$ cat config.mk
export PLATFORM = ihp-sg13g2
export DESIGN_NAME = mem_bist
export DESIGN_NICKNAME = d
export VERILOG_FILES = /design/src/rtl/mem_bist.sv
export SDC_FILE = /design/constraint.sdc
export NUM_CORES = 1
export LEC_CHECK = 0
export ABC_AREA = 1
export CAP_MARGIN = 20
export CORE_AREA = 20 20 188 191
export DETAILED_ROUTE_END_ITERATION = 16
export DIE_AREA = 0 0 208 211
export DONT_BUFFER_PORTS = 1
export MAX_ROUTING_LAYER = Metal4
export PLACE_DENSITY = 0.66
export SETUP_SLACK_MARGIN = 0.1
export SYNTH_ARGS = -nofsm -noshare
export SYNTH_HDL_FRONTEND = slang
export SYNTH_SLANG_ARGS = --single-unit
$ cat constraint.sdc
create_clock -name ck -period 2 [get_ports ck]
set_input_delay 0 -clock ck [delete_from_list [all_inputs] [get_ports ck]]
set_output_delay 0 -clock ck [all_outputs]
set_load 0.03 [all_outputs]
$ cat src/rtl/mem_bist.sv
// Memory BIST engine: writes a data pattern to every word, reads it back and
// compares each word one cycle after its read, reporting count and first failure.
module mem_bist #(
  parameter int WORDS = 256,
  parameter int AW    = 8
) (
  input  logic          ck,
  input  logic          rst_n,
  input  logic          start,
  input  logic [1:0]    pattern,
  input  logic [31:0]   seed,
  output logic          cyc,
  output logic          we,
  output logic [3:0]    sel,
  output logic [31:0]   addr,
  output logic [31:0]   wdata,
  input  logic [31:0]   rdata,
  output logic          busy,
  output logic          done,
  output logic          pass,
  output logic [15:0]   err_count,
  output logic [AW-1:0] fail_addr,
  output logic [31:0]   fail_data
);

  typedef enum logic [2:0] {
    IDLE, WRITE, READ, DRAIN, DONE
  } state_t;

  localparam logic [AW-1:0] LAST = AW'(WORDS - 1);

  state_t        state_q, state_d;
  logic [AW-1:0] cnt_q, cnt_d;
  logic [1:0]    pat_q, pat_d;
  logic [31:0]   seed_q, seed_d;
  logic          cmp_vld_q, cmp_vld_d;
  logic [AW-1:0] cmp_addr_q, cmp_addr_d;
  logic [15:0]   err_q, err_d;
  logic [AW-1:0] fa_q, fa_d;
  logic [31:0]   fd_q, fd_d;
  logic [31:0]   exp_wr, exp_rd;

  function automatic logic [31:0] exp_fn(
    input logic [1:0]  p,
    input logic [31:0] s,
    input logic [31:0] a
  );
    logic [31:0] r;
    unique case (p)
      2'd0:    r = a;
      2'd1:    r = ~a;
      2'd2:    r = s;
      default: r = a[0] ? ~s : s;
    endcase
    return r;
  endfunction

  assign exp_wr = exp_fn(pat_q, seed_q, 32'(cnt_q));
  assign exp_rd = exp_fn(pat_q, seed_q, 32'(cmp_addr_q));

  always_comb begin
    state_d    = state_q;
    cnt_d      = cnt_q;
    pat_d      = pat_q;
    seed_d     = seed_q;
    cmp_vld_d  = 1'b0;
    cmp_addr_d = cmp_addr_q;
    err_d      = err_q;
    fa_d       = fa_q;
    fd_d       = fd_q;

    if (cmp_vld_q && (rdata != exp_rd)) begin
      if (err_q != 16'hFFFF) err_d = err_q + 16'd1;
      if (err_q == 16'd0) begin
        fa_d = cmp_addr_q;
        fd_d = rdata;
      end
    end

    unique case (state_q)
      IDLE, DONE: begin
        if (start) begin
          pat_d   = pattern;
          seed_d  = seed;
          err_d   = 16'd0;
          fa_d    = '0;
          fd_d    = 32'd0;
          cnt_d   = '0;
          state_d = WRITE;
        end
      end
      WRITE: begin
        if (cnt_q == LAST) begin
          cnt_d   = '0;
          state_d = READ;
        end else begin
          cnt_d = cnt_q + AW'(1);
        end
      end
      READ: begin
        cmp_vld_d  = 1'b1;
        cmp_addr_d = cnt_q;
        if (cnt_q == LAST) begin
          cnt_d   = '0;
          state_d = DRAIN;
        end else begin
          cnt_d = cnt_q + AW'(1);
        end
      end
      DRAIN: state_d = DONE;
      default: state_d = IDLE;
    endcase
  end

  always_ff @(posedge ck) begin
    if (!rst_n) begin
      state_q    <= IDLE;
      cnt_q      <= '0;
      pat_q      <= 2'd0;
      seed_q     <= 32'd0;
      cmp_vld_q  <= 1'b0;
      cmp_addr_q <= '0;
      err_q      <= 16'd0;
      fa_q       <= '0;
      fd_q       <= 32'd0;
    end else begin
      state_q    <= state_d;
      cnt_q      <= cnt_d;
      pat_q      <= pat_d;
      seed_q     <= seed_d;
      cmp_vld_q  <= cmp_vld_d;
      cmp_addr_q <= cmp_addr_d;
      err_q      <= err_d;
      fa_q       <= fa_d;
      fd_q       <= fd_d;
    end
  end

  assign cyc       = (state_q == WRITE) || (state_q == READ);
  assign we        = (state_q == WRITE);
  assign sel       = cyc ? 4'hF : 4'h0;
  assign addr      = cyc ? 32'(cnt_q) : 32'd0;
  assign wdata     = we ? exp_wr : 32'd0;
  assign busy      = cyc || (state_q == DRAIN);
  assign done      = (state_q == DONE);
  assign pass      = done && (err_q == 16'd0);
  assign err_count = err_q;
  assign fail_addr = fa_q;
  assign fail_data = fd_q;

endmodule

==> flow_metrics.py, run 1 <==
metrics = {
    "outcome": {
        "status": "complete, but fails checks",
        "violations": "fanout limit",
    },
    "cts": {
        "clock-sinks": 110,
        "cts-root-buf": "buf_8",
        "cts-buffers-inserted": 17,
        "cts_tree": "done",
        "clk_latency_ns": 0.32,
        "clk_pin_slew_ns": 0.03,
        "htreeDepth": 4,
        "cts_buffer_depth": 2,
    },
    "grt": {
        "antenna_found_initial": 0,
        "grt_max_degree": 40,
        "track_usage_pct": 13.7,
        "grt_pass1_vias": 7071,
        "grt_first_pass_wirelength_um": 49500,
        "overflow": 0,
    },
    "routing": {
        "drc": 0,
        "vias": 7112,
        "wl_per_cell_um": 26.4,
        "wl_um": 33700,
        "antenna_left": 0,
        "via_per_inst": 5.58,
        "drt_first_pass_iters": 4,
        "wl_metal2_um": 16700,
        "route.metal3.wl_um": 16100,
        "metal4_length_um": 984,
        "drt_iter0_drc": 317,
    },
    "synthesis": {
        "seq_area_frac_synth_pct": 38.8,
        "yosys.area.top_type_share_pct": 38.8,
        "avgSynthCellArea_um2": 14.0,
        "netlist_area_mm2": 0.0139,
        "synth_area_leaders": "dfrbpq_1, o21ai_1, a21oi_2, a21oi_1, nand2_1",
        "synth_cells": 994,
        "yosysWarnings": 1,
        "synth.most_common_cell": "inv_1",
        "synth_top_cell_by_area": "dfrbpq_1",
        "ys_ff_latch": 110,
        "synth_flop_cell": "dfrbpq_1",
        "ys_types": 33,
        "synthTopCellsByCount": "inv_1, nand2_1, o21ai_1",
    },
    "sta": {
        "max_freq_mhz": 548,
        "finClkSkew_ns": 0.0244,
        "max_slew_margin_pct": 74.6,
        "final-setup-viol-count": 0,
        "rsz0062_at_grt": "yes",
        "fin_crit_sh_pct": 91.2,
        "hold_viol_final": 0,
        "drv_fanout": 1,
        "tightest_slew_ns": 0.636,
        "period_minus_slack_ns": 1.82,
        "finalMaxSlewViolations": 0,
        "fin_setup_tns_ns": 0,
    },
    "floorplan": {
        "n_tap_cell": 0,
        "start_util_pct": 49.8,
        "die-area_mm2": 0.0439,
        "die_w_um": 208,
        "ios": 198,
        "die_h_um": 211,
        "fp-row-count": 44,
        "core_mm2": 0.0279,
    },
    "setup_path": {
        "start_kind": "flip-flop",
        "end_kind": "flip-flop",
        "path_class": "reg -> reg",
        "path_max_fanout": 8,
        "ff2ff_path_depth": 16,
        "required_ns": 2.20,
        "crit_arrival_ns": 2.02,
    },
    "final_layout": {
        "final_area_mm2": 0.0172,
        "nNetsFinal": 1344,
        "post-route-util_pct": 61.9,
        "drive_gt1_share_pct": 15.0,
        "syn2layout_area_growth_pct": 24.2,
        "diodes": 0,
        "fillerInstances": 1467,
    },
    "placement": {
        "dpl.hpwl_um": 25400,
        "gp_congestion": 0.672,
        "io_buffers": 0,
        "placed_area_mm2": 0.0146,
    },
    "power_and_ir_drop": {
        "leakagePower_uw": 0.777,
        "peakVddDrop_v": 0.0141,
        "powerDensity_mw_per_mm2": 504,
    },
    "flow_run": {
        "cap_violations": 0,
    },
    "min_path": {
        "worstHoldPathCells": 3,
        "min_path_type": "in -> reg",
    },
}
[flip-flops by register name, indices dropped and copies added, names as in the netlist]
signal	count
cmp_vld_q	1
pat_q	2
state_q	3
err_count	16
cnt_q	8
seed_q	32
fail_data	32
cmp_addr_q	8
fail_addr	8
[routing by layer]
| metal | GRT usage (%) | part of all wire [%] | vias to the layer above |
|---|---|---|---|
| Metal4 | 0 | 2.9 | 0 |
| Metal3 | 17.1 | 48 | 143 |
| Metal1 | - | - | 3706 |
| Metal2 | 23.2 | 49 | 3263 |
| Metal5 | - | 0 | - |
[placed cells by master (no fill, tap or decap), types with 32 or more instances in the layout]
master,netlist,layout
a21oi_1,98,98
a21oi_2,64,64
buf_1,58,98
dfrbpq_1,110,106
dlygate4sd3_1,0,77
inv_1,134,135
nand2_1,122,116
nand2_2,27,33
nand3_1,36,36
nor2_1,52,49
o21ai_1,122,122
tiehi,1,110
xor2_1,32,32
[report_power, final]
group / switching [uW] / internal [uW]
clock: 641 / 1200
combinational: 1720 / 1240
sequential: 389 / 3500
[critical path, stage by stage (launching register included)]
cell and delay (ns):
dfrbpq_2 0.23, nand2_2 0.11, buf_4 0.13, buf_1 0.08, o21ai_1 0.14, xor2_1 0.16, nor2_2 0.05, nand2_2 0.04
nor2_2 0.03, nand3_1 0.06, buf_1 0.08, nand3_1 0.14, nor3_2 0.18, nand2_1 0.09, nand2_1 0.05, nor2b_2 0.11
nor2b_1 0.04
[layout make-up]
class	instances	area, um^2	share of cell area, %
clock inverter	2	10.9	0.0631
sequential	110	5400	31.3
timing repair buffer	220	2810	16.3
multi-input combinational	653	6500	37.7
inverter	139	797	4.62
tie	134	973	5.64
clock buffer	17	749	4.35
[cell families after synthesis]
logic type / count (synthesis) / synth area share (%)
flip-flops: 110 / 38.8
AO/OA/AOI/OAI: 294 / 22.1
XOR/XNOR: 61 / 6.38
buffers and inverters: 229 / 14.6
AND/OR/NAND/NOR: 298 / 18.1
other: 2 / 0.105
[stage by stage]
step                      setup slack, ns  hold slack [ns]  instances  total power (uW)
after floorplan                     0.314           0.0995       1126              6020
after global placement             0.0836            0.102       1134              6390
after detailed placement        -0.000174            0.104       1134              6430
after CTS                           0.110            0.150       1234              8450
after global routing               0.0441            0.145       1275              9100
final                               0.175            0.171       1275              8690
[what timing repair did]
action	4_1_cts	5_1_grt
setup buffers	4	35
pin swaps	3	26
endpoints found under the setup margin	39	52
hold endpoints to repair	81	0
hold buffers	77	0
gates resized for setup	11	44
[path summary, 6_finish.rpt]
check                  from            end  slack, ns
setup reg to reg   pat_q[1]  err_count[13]       0.18
hold reg to reg   seed_q[0]      seed_q[0]       0.33
setup / recovery   pat_q[1]  err_count[13]       0.18
hold / removal        rst_n     seed_q[30]       0.17
Power figures use the tool's default switching activity.
==> run 2, diff against run 1 <==
Settings changed: CELL_PAD_IN_SITES_DETAIL_PLACEMENT set to 1, CELL_PAD_IN_SITES_GLOBAL_PLACEMENT set to 2, CORE_AREA 20 20 188 191 to 20 20 210 213, DIE_AREA 0 0 208 211 to 0 0 230 233, GPL_TIMING_DRIVEN set to 0, PLACE_DENSITY 0.66 to not set, PLACE_DENSITY_LB_ADDON set to 0.1.
==> flow_metrics.py, run 2 (synthesis gave the netlist of run 1 again) <==
metrics = {
    "cts": {
        "cts_buffer_depth": 2,
        "cts-root-buf": "buf_8",
        "clk_latency_ns": 0.31,
        "clock-sinks": 110,
        "clk_pin_slew_ns": 0.03,
        "htreeDepth": 4,
        "cts_tree": "done",
        "cts-buffers-inserted": 17,
    },
    "floorplan": {
        "n_tap_cell": 0,
        "die_w_um": 230,
        "die-area_mm2": 0.0536,
        "fp-row-count": 50,
        "ios": 198,
        "core_mm2": 0.0358,
        "start_util_pct": 38.8,
        "die_h_um": 233,
    },
    "min_path": {
        "min_path_type": "in -> reg",
        "worstHoldPathCells": 4,
    },
    "setup_path": {
        "crit_family": "simple AND/OR/NAND/NOR gates",
        "end_kind": "flip-flop",
        "crit_chain": "buf_8 > buf_16 > buf_16 > buf_2 > xnor2_1 > o21ai_1 > xor2_1 > nor2_2 > nand2_2 > nor2_2 > nand3_1 > buf_4 > nand2_2 > buf_1 > buf_8 > nor2b_2 > nand3_1 > and2_1 > nor3_2 > nor2_2",
        "path_class": "reg -> reg",
        "ff2ff_path_depth": 20,
        "cpMostUsedCell": "nor2_2",
        "cp.buffers_inverters": 7,
        "crit_path_top_delay_cell": "dfrbpq_2",
        "start_kind": "flip-flop",
        "path_max_fanout": 5,
        "required_ns": 2.19,
        "crit_cells": 20,
        "crit_arrival_ns": 2.26,
        "max_stage_delay_ns": 0.20,
    },
    "final_layout": {
        "mostFrequentLayoutCells": "buf_1, inv_1, o21ai_1",
        "drive_gt1_share_pct": 19.3,
        "final_area_mm2": 0.0188,
        "instances_no_fill": 1354,
        "syn2layout_area_growth_pct": 35.2,
        "nNetsFinal": 1423,
        "post-route-util_pct": 52.4,
        "final_common_cell": "buf_1",
        "diodes": 0,
    },
    "routing": {
        "via_per_inst": 5.44,
        "wl_per_cell_um": 31.3,
        "antenna_left": 0,
        "vias": 7361,
        "drc": 0,
        "drt_first_pass_iters": 4,
        "wl_um": 42300,
        "drt_iter0_drc": 371,
    },
    "sta": {
        "period_minus_slack_ns": 2.08,
        "max_freq_mhz": 482,
        "rsz0062_at_grt": "yes",
        "tightest_slew_ns": 0.582,
        "drv_fanout": 1,
        "max_slew_margin_pct": 76.8,
        "hold_viol_final": 0,
        "finalMaxSlewViolations": 0,
        "finClkSkew_ns": 0.00790,
        "final-setup-viol-count": 22,
        "fin_crit_sh_pct": 104,
        "fin_ws_ns": -0.0756,
        "hold_slack_ns": 0.0595,
    },
    "placement": {
        "dp_cells": 1182,
        "dp_slack_ns": -0.822,
        "placed_area_mm2": 0.0153,
        "dpl.hpwl_um": 33000,
        "io_buffers": 0,
        "gp_congestion": 0.676,
    },
    "grt": {
        "track_usage_pct": 13.9,
        "antenna_found_initial": 1,
        "grt_first_pass_wirelength_um": 59900,
        "overflow": 0,
        "grt_max_degree": 17,
        "grt_pass1_vias": 7791,
    },
    "outcome": {
        "status": "complete, but fails checks",
        "violations": "fanout limit, setup timing",
    },
    "power_and_ir_drop": {
        "leakagePower_uw": 1.08,
        "powerDensity_mw_per_mm2": 508,
        "peakVddDrop_v": 0.0263,
    },
    "flow_run": {
        "cap_violations": 0,
    },
}
==> run 2: cell types whose count changed in the layout (fill, tap and decap cells not counted), sizes merged <==
cell	before	now
dlygate4sd3	77	68
buf	160	248
==> run 2: report_power, final <==
part | total (uW) | internal [uW] | switching [uW]
Clock | 1880 | 1200 | 682
Combinational | 3800 | 1680 | 2120
Sequential | 3860 | 3500 | 361
==> run 2: final cells by class <==
type / instances / area, um^2
Fill cell: 2482 / 17100
Multi-Input combinational cell: 653 / 6680
Sequential cell: 110 / 5390
Timing Repair Buffer: 209 / 2880
Buffer: 90 / 1300
Tie cell: 134 / 973
Inverter: 139 / 797
Clock buffer: 17 / 749
Clock inverter: 2 / 10.9
==> run 2: metal layers <==
layer | GRT usage, % | up-vias | wire length [um]
Metal5 | - | - | 0
Metal2 | 23.4 | 3380 | 21700
Metal4 | 0.476 | 0 | 994
Metal3 | 17.1 | 113 | 19600
Metal1 | - | 3868 | -
==> run 2: final timing paths <==
kind                 startpoint             to  slack [ns]
setup / recovery  cmp_addr_q[0]  err_count[10]       -0.08
hold / removal            rst_n      seed_q[9]        0.06
setup reg to reg  cmp_addr_q[0]  err_count[10]       -0.08
hold reg to reg       seed_q[0]      seed_q[0]        0.34
==> run 2: repair_timing <==
action                                  in CTS  in global routing
gates resized for setup                     96                 59
setup buffers                               47                 38
pin swaps                                   33                 31
cloned                                       0                  0
hold buffers                                68                  0
endpoints found under the setup margin      96                 76
hold endpoints to repair                    71                  0
==> run 2: worst min-delay path: stages <==
cell	delay (ns)
buf_1	0.12
buf_1	0.12
o21ai_1	0.05
a21oi_1	0.03
==> run 2: through the flow <==
step / setup TNS (ns) / total power, uW
after floorplan: 0 / 6020
after global placement: -5.30 / 6690
after detailed placement: -38.16 / 6880
after CTS: 0 / 9300
after global routing: -7.39 / 10000
final: -0.629 / 9540
==> run 3, diff against run 2 <==
Settings changed: ABC_AREA 1 to not set, CORE_AREA 20 20 210 213 to 20 20 206 209, DIE_AREA 0 0 230 233 to 0 0 226 229.
==> flow_metrics.py, run 3 <==
metrics = {
    "outcome": {
        "status": "complete, but fails checks",
        "violations": "fanout limit, setup timing",
    },
    "min_path": {
        "min_path_type": "in -> reg",
        "hold_end": "cnt_q[3]",
        "worstHoldPathCells": 4,
        "worstHoldStart": "start",
    },
    "synthesis": {
        "avgSynthCellArea_um2": 14.7,
        "netlist_area_mm2": 0.0137,
        "synthTopCellsByCount": "dfrbpq_1, buf_1, a21oi_1",
        "seq_area_frac_synth_pct": 39.5,
        "synth_flop_cell": "dfrbpq_1",
        "synth.most_common_cell": "dfrbpq_1",
        "ys_ff_latch": 110,
        "synth_top_cell_by_area": "dfrbpq_1",
        "yosysWarnings": 1,
        "synth_cells": 931,
        "ys_types": 35,
        "synth_area_leaders": "dfrbpq_1, mux2_1, a21oi_1, buf_1, and2_1",
        "yosys.area.top_type_share_pct": 39.5,
    },
    "placement": {
        "gp_congestion": 0.697,
        "io_buffers": 0,
        "dp_cells": 1129,
        "dpl.hpwl_um": 32500,
    },
    "sta": {
        "fin_ws_ns": -0.202,
        "period_minus_slack_ns": 2.20,
        "hold_viol_final": 0,
        "drv_fanout": 1,
        "fin_crit_sh_pct": 110,
        "tightest_slew_ns": 0.548,
        "max_freq_mhz": 454,
        "rsz0062_at_grt": "yes",
        "max_slew_margin_pct": 78.1,
        "finalMaxSlewViolations": 0,
        "finClkSkew_ns": 0.00571,
        "final-setup-viol-count": 56,
    },
    "setup_path": {
        "crit_path_top_delay_cell": "dfrbpq_1",
        "cpMostUsedCell": "buf_16",
        "r2r-end": "err_count[11]",
        "path_max_fanout": 8,
        "crit_chain": "buf_8 > buf_16 > nand2_2 > buf_8 > buf_16 > buf_16 > buf_16 > nand3_1 > a21oi_2 > nor4_2 > nand4_1 > nor4_2 > buf_1 > buf_2 > a21oi_2 > buf_1 > buf_2 > buf_8 > buf_16 > and3_1 > nor3_2",
        "timing.rr.start": "pat_q[0]",
        "path_class": "reg -> reg",
        "required_ns": 2.18,
        "regToRegSetupSlack_ns": -0.20,
        "max_stage_delay_ns": 0.19,
        "end_kind": "flip-flop",
        "crit_arrival_ns": 2.38,
        "crit_family": "buffers and inverters",
        "ff2ff_path_depth": 21,
        "start_kind": "flip-flop",
        "cp.buffers_inverters": 12,
    },
    "floorplan": {
        "start_util_pct": 39.7,
        "die_h_um": 229,
        "die-area_mm2": 0.0518,
        "ios": 198,
        "fp-row-count": 49,
        "n_tap_cell": 0,
        "core_mm2": 0.0344,
        "die_w_um": 226,
    },
    "cts": {
        "cts-root-buf": "buf_8",
        "clk_pin_slew_ns": 0.03,
        "cts_tree": "done",
        "clock-sinks": 110,
        "cts_buffer_depth": 2,
        "htreeDepth": 4,
        "cts-buffers-inserted": 17,
        "clk_latency_ns": 0.31,
    },
    "final_layout": {
        "final_common_cell": "buf_1",
        "instances_no_fill": 1250,
        "post-route-util_pct": 54.0,
        "drive_gt1_share_pct": 16.6,
        "mostFrequentLayoutCells": "buf_1, tiehi, dfrbpq_1",
        "nNetsFinal": 1319,
        "diodes": 0,
        "fillerInstances": 2333,
        "syn2layout_area_growth_pct": 35.9,
    },
    "grt": {
        "grt_max_degree": 17,
        "track_usage_pct": 14.8,
        "antenna_found_initial": 0,
        "overflow": 0,
        "grt_first_pass_wirelength_um": 61000,
        "grt_pass1_vias": 7675,
    },
    "routing": {
        "drt_first_pass_iters": 4,
        "antenna_left": 0,
        "wl_um": 42000,
        "wl_per_cell_um": 33.6,
        "vias": 7313,
        "drt_iter0_drc": 360,
        "drc": 0,
        "via_per_inst": 5.85,
    },
    "flow_run": {
        "cap_violations": 0,
    },
    "power_and_ir_drop": {
        "powerDensity_mw_per_mm2": 308,
        "leakagePower_uw": 1.01,
        "peakVddDrop_v": 0.00675,
    },
}
## run 3: worst max-delay path by stage
stage / start / endpoint / slack [ns] / depth (start not counted)
after global routing: pat_q[0] / err_count[11] / -0.39 / 21
final: pat_q[0] / err_count[11] / -0.20 / 21
after CTS: pat_q[0] / err_count[14] / -0.20 / 20
after global placement: err_count[0] / err_count[14] / -0.04 / 12
after detailed placement: pat_q[0] / err_count[2] / -0.94 / 16
after floorplan: err_count[0] / err_count[14] / 0.12 / 12
## run 3: layout make-up
| type | count | area, um^2 | share of cell area, % |
|---|---|---|---|
| flip-flops and latches | 110 | 5390 | 29.1 |
| multi-input cells | 668 | 7190 | 38.7 |
| inverters | 16 | 90.7 | 0.489 |
| clock buffers | 17 | 749 | 4.04 |
| repair buffers | 168 | 2600 | 14.0 |
| clock inverters | 2 | 10.9 | 0.0586 |
| plain buffers | 135 | 1560 | 8.41 |
| tie cells | 134 | 973 | 5.24 |
## run 3: worst register-to-register path: stages (launching register included)
cell and delay, ns:
dfrbpq_1 0.19, buf_8 0.08, buf_16 0.07, nand2_2 0.05, buf_8 0.08, buf_16 0.07, buf_16 0.07, buf_16 0.07
nand3_1 0.05, a21oi_2 0.08, nor4_2 0.18, nand4_1 0.18, nor4_2 0.18, buf_1 0.12, buf_2 0.08, a21oi_2 0.07
buf_1 0.08, buf_2 0.08, buf_8 0.08, buf_16 0.08, and3_1 0.08, nor3_2 0.06
## run 3: repair_timing
item,4_1_cts,5_1_grt
setup buffers,22,11
setup endpoints to repair,95,98
resized for setup,177,40
hold buffers,68,0
endpoints found under the hold margin,72,0
pin swaps,31,22
## run 3: logic make-up after synthesis
| group | synth area share, % |
|---|---|
| compound gates | 13.4 |
| xor+xnor | 6.06 |
| buf+inv | 10.4 |
| flops | 39.5 |
| mux | 5.58 |
| other cells | 0.106 |
| simple gates | 25.0 |
## run 3: where the power goes
part | total [uW] | internal (uW) | switching (uW)
logic | 790 | 348 | 443
clock network | 1880 | 1200 | 674
registers | 3050 | 3030 | 21.1
## run 3: metrics by stage
step	total power (uW)	hold WS, ns	setup TNS, ns	setup slack (ns)	area, um^2
after floorplan	3520	0.110	0	0.119	14600
after global placement	3660	0.114	-0.0757	-0.0403	14600
after detailed placement	3690	0.116	-55.49	-0.936	15100
after CTS	5730	0.0183	-8.10	-0.201	18300
after global routing	5900	0.0310	-18.19	-0.392	18600
final	5720	0.0306	-8.52	-0.202	18600
## run 3: metal layers
| layer | share of wire, % | GRT usage, % | wire length [um] | up-vias |
|---|---|---|---|---|
| Metal1 | - | - | - | 3724 |
| Metal2 | 50 | 25.7 | 21200 | 3466 |
| Metal3 | 47 | 17.8 | 19700 | 123 |
| Metal4 | 2.6 | 0 | 1110 | 0 |
| Metal5 | 0 | - | 0 | - |
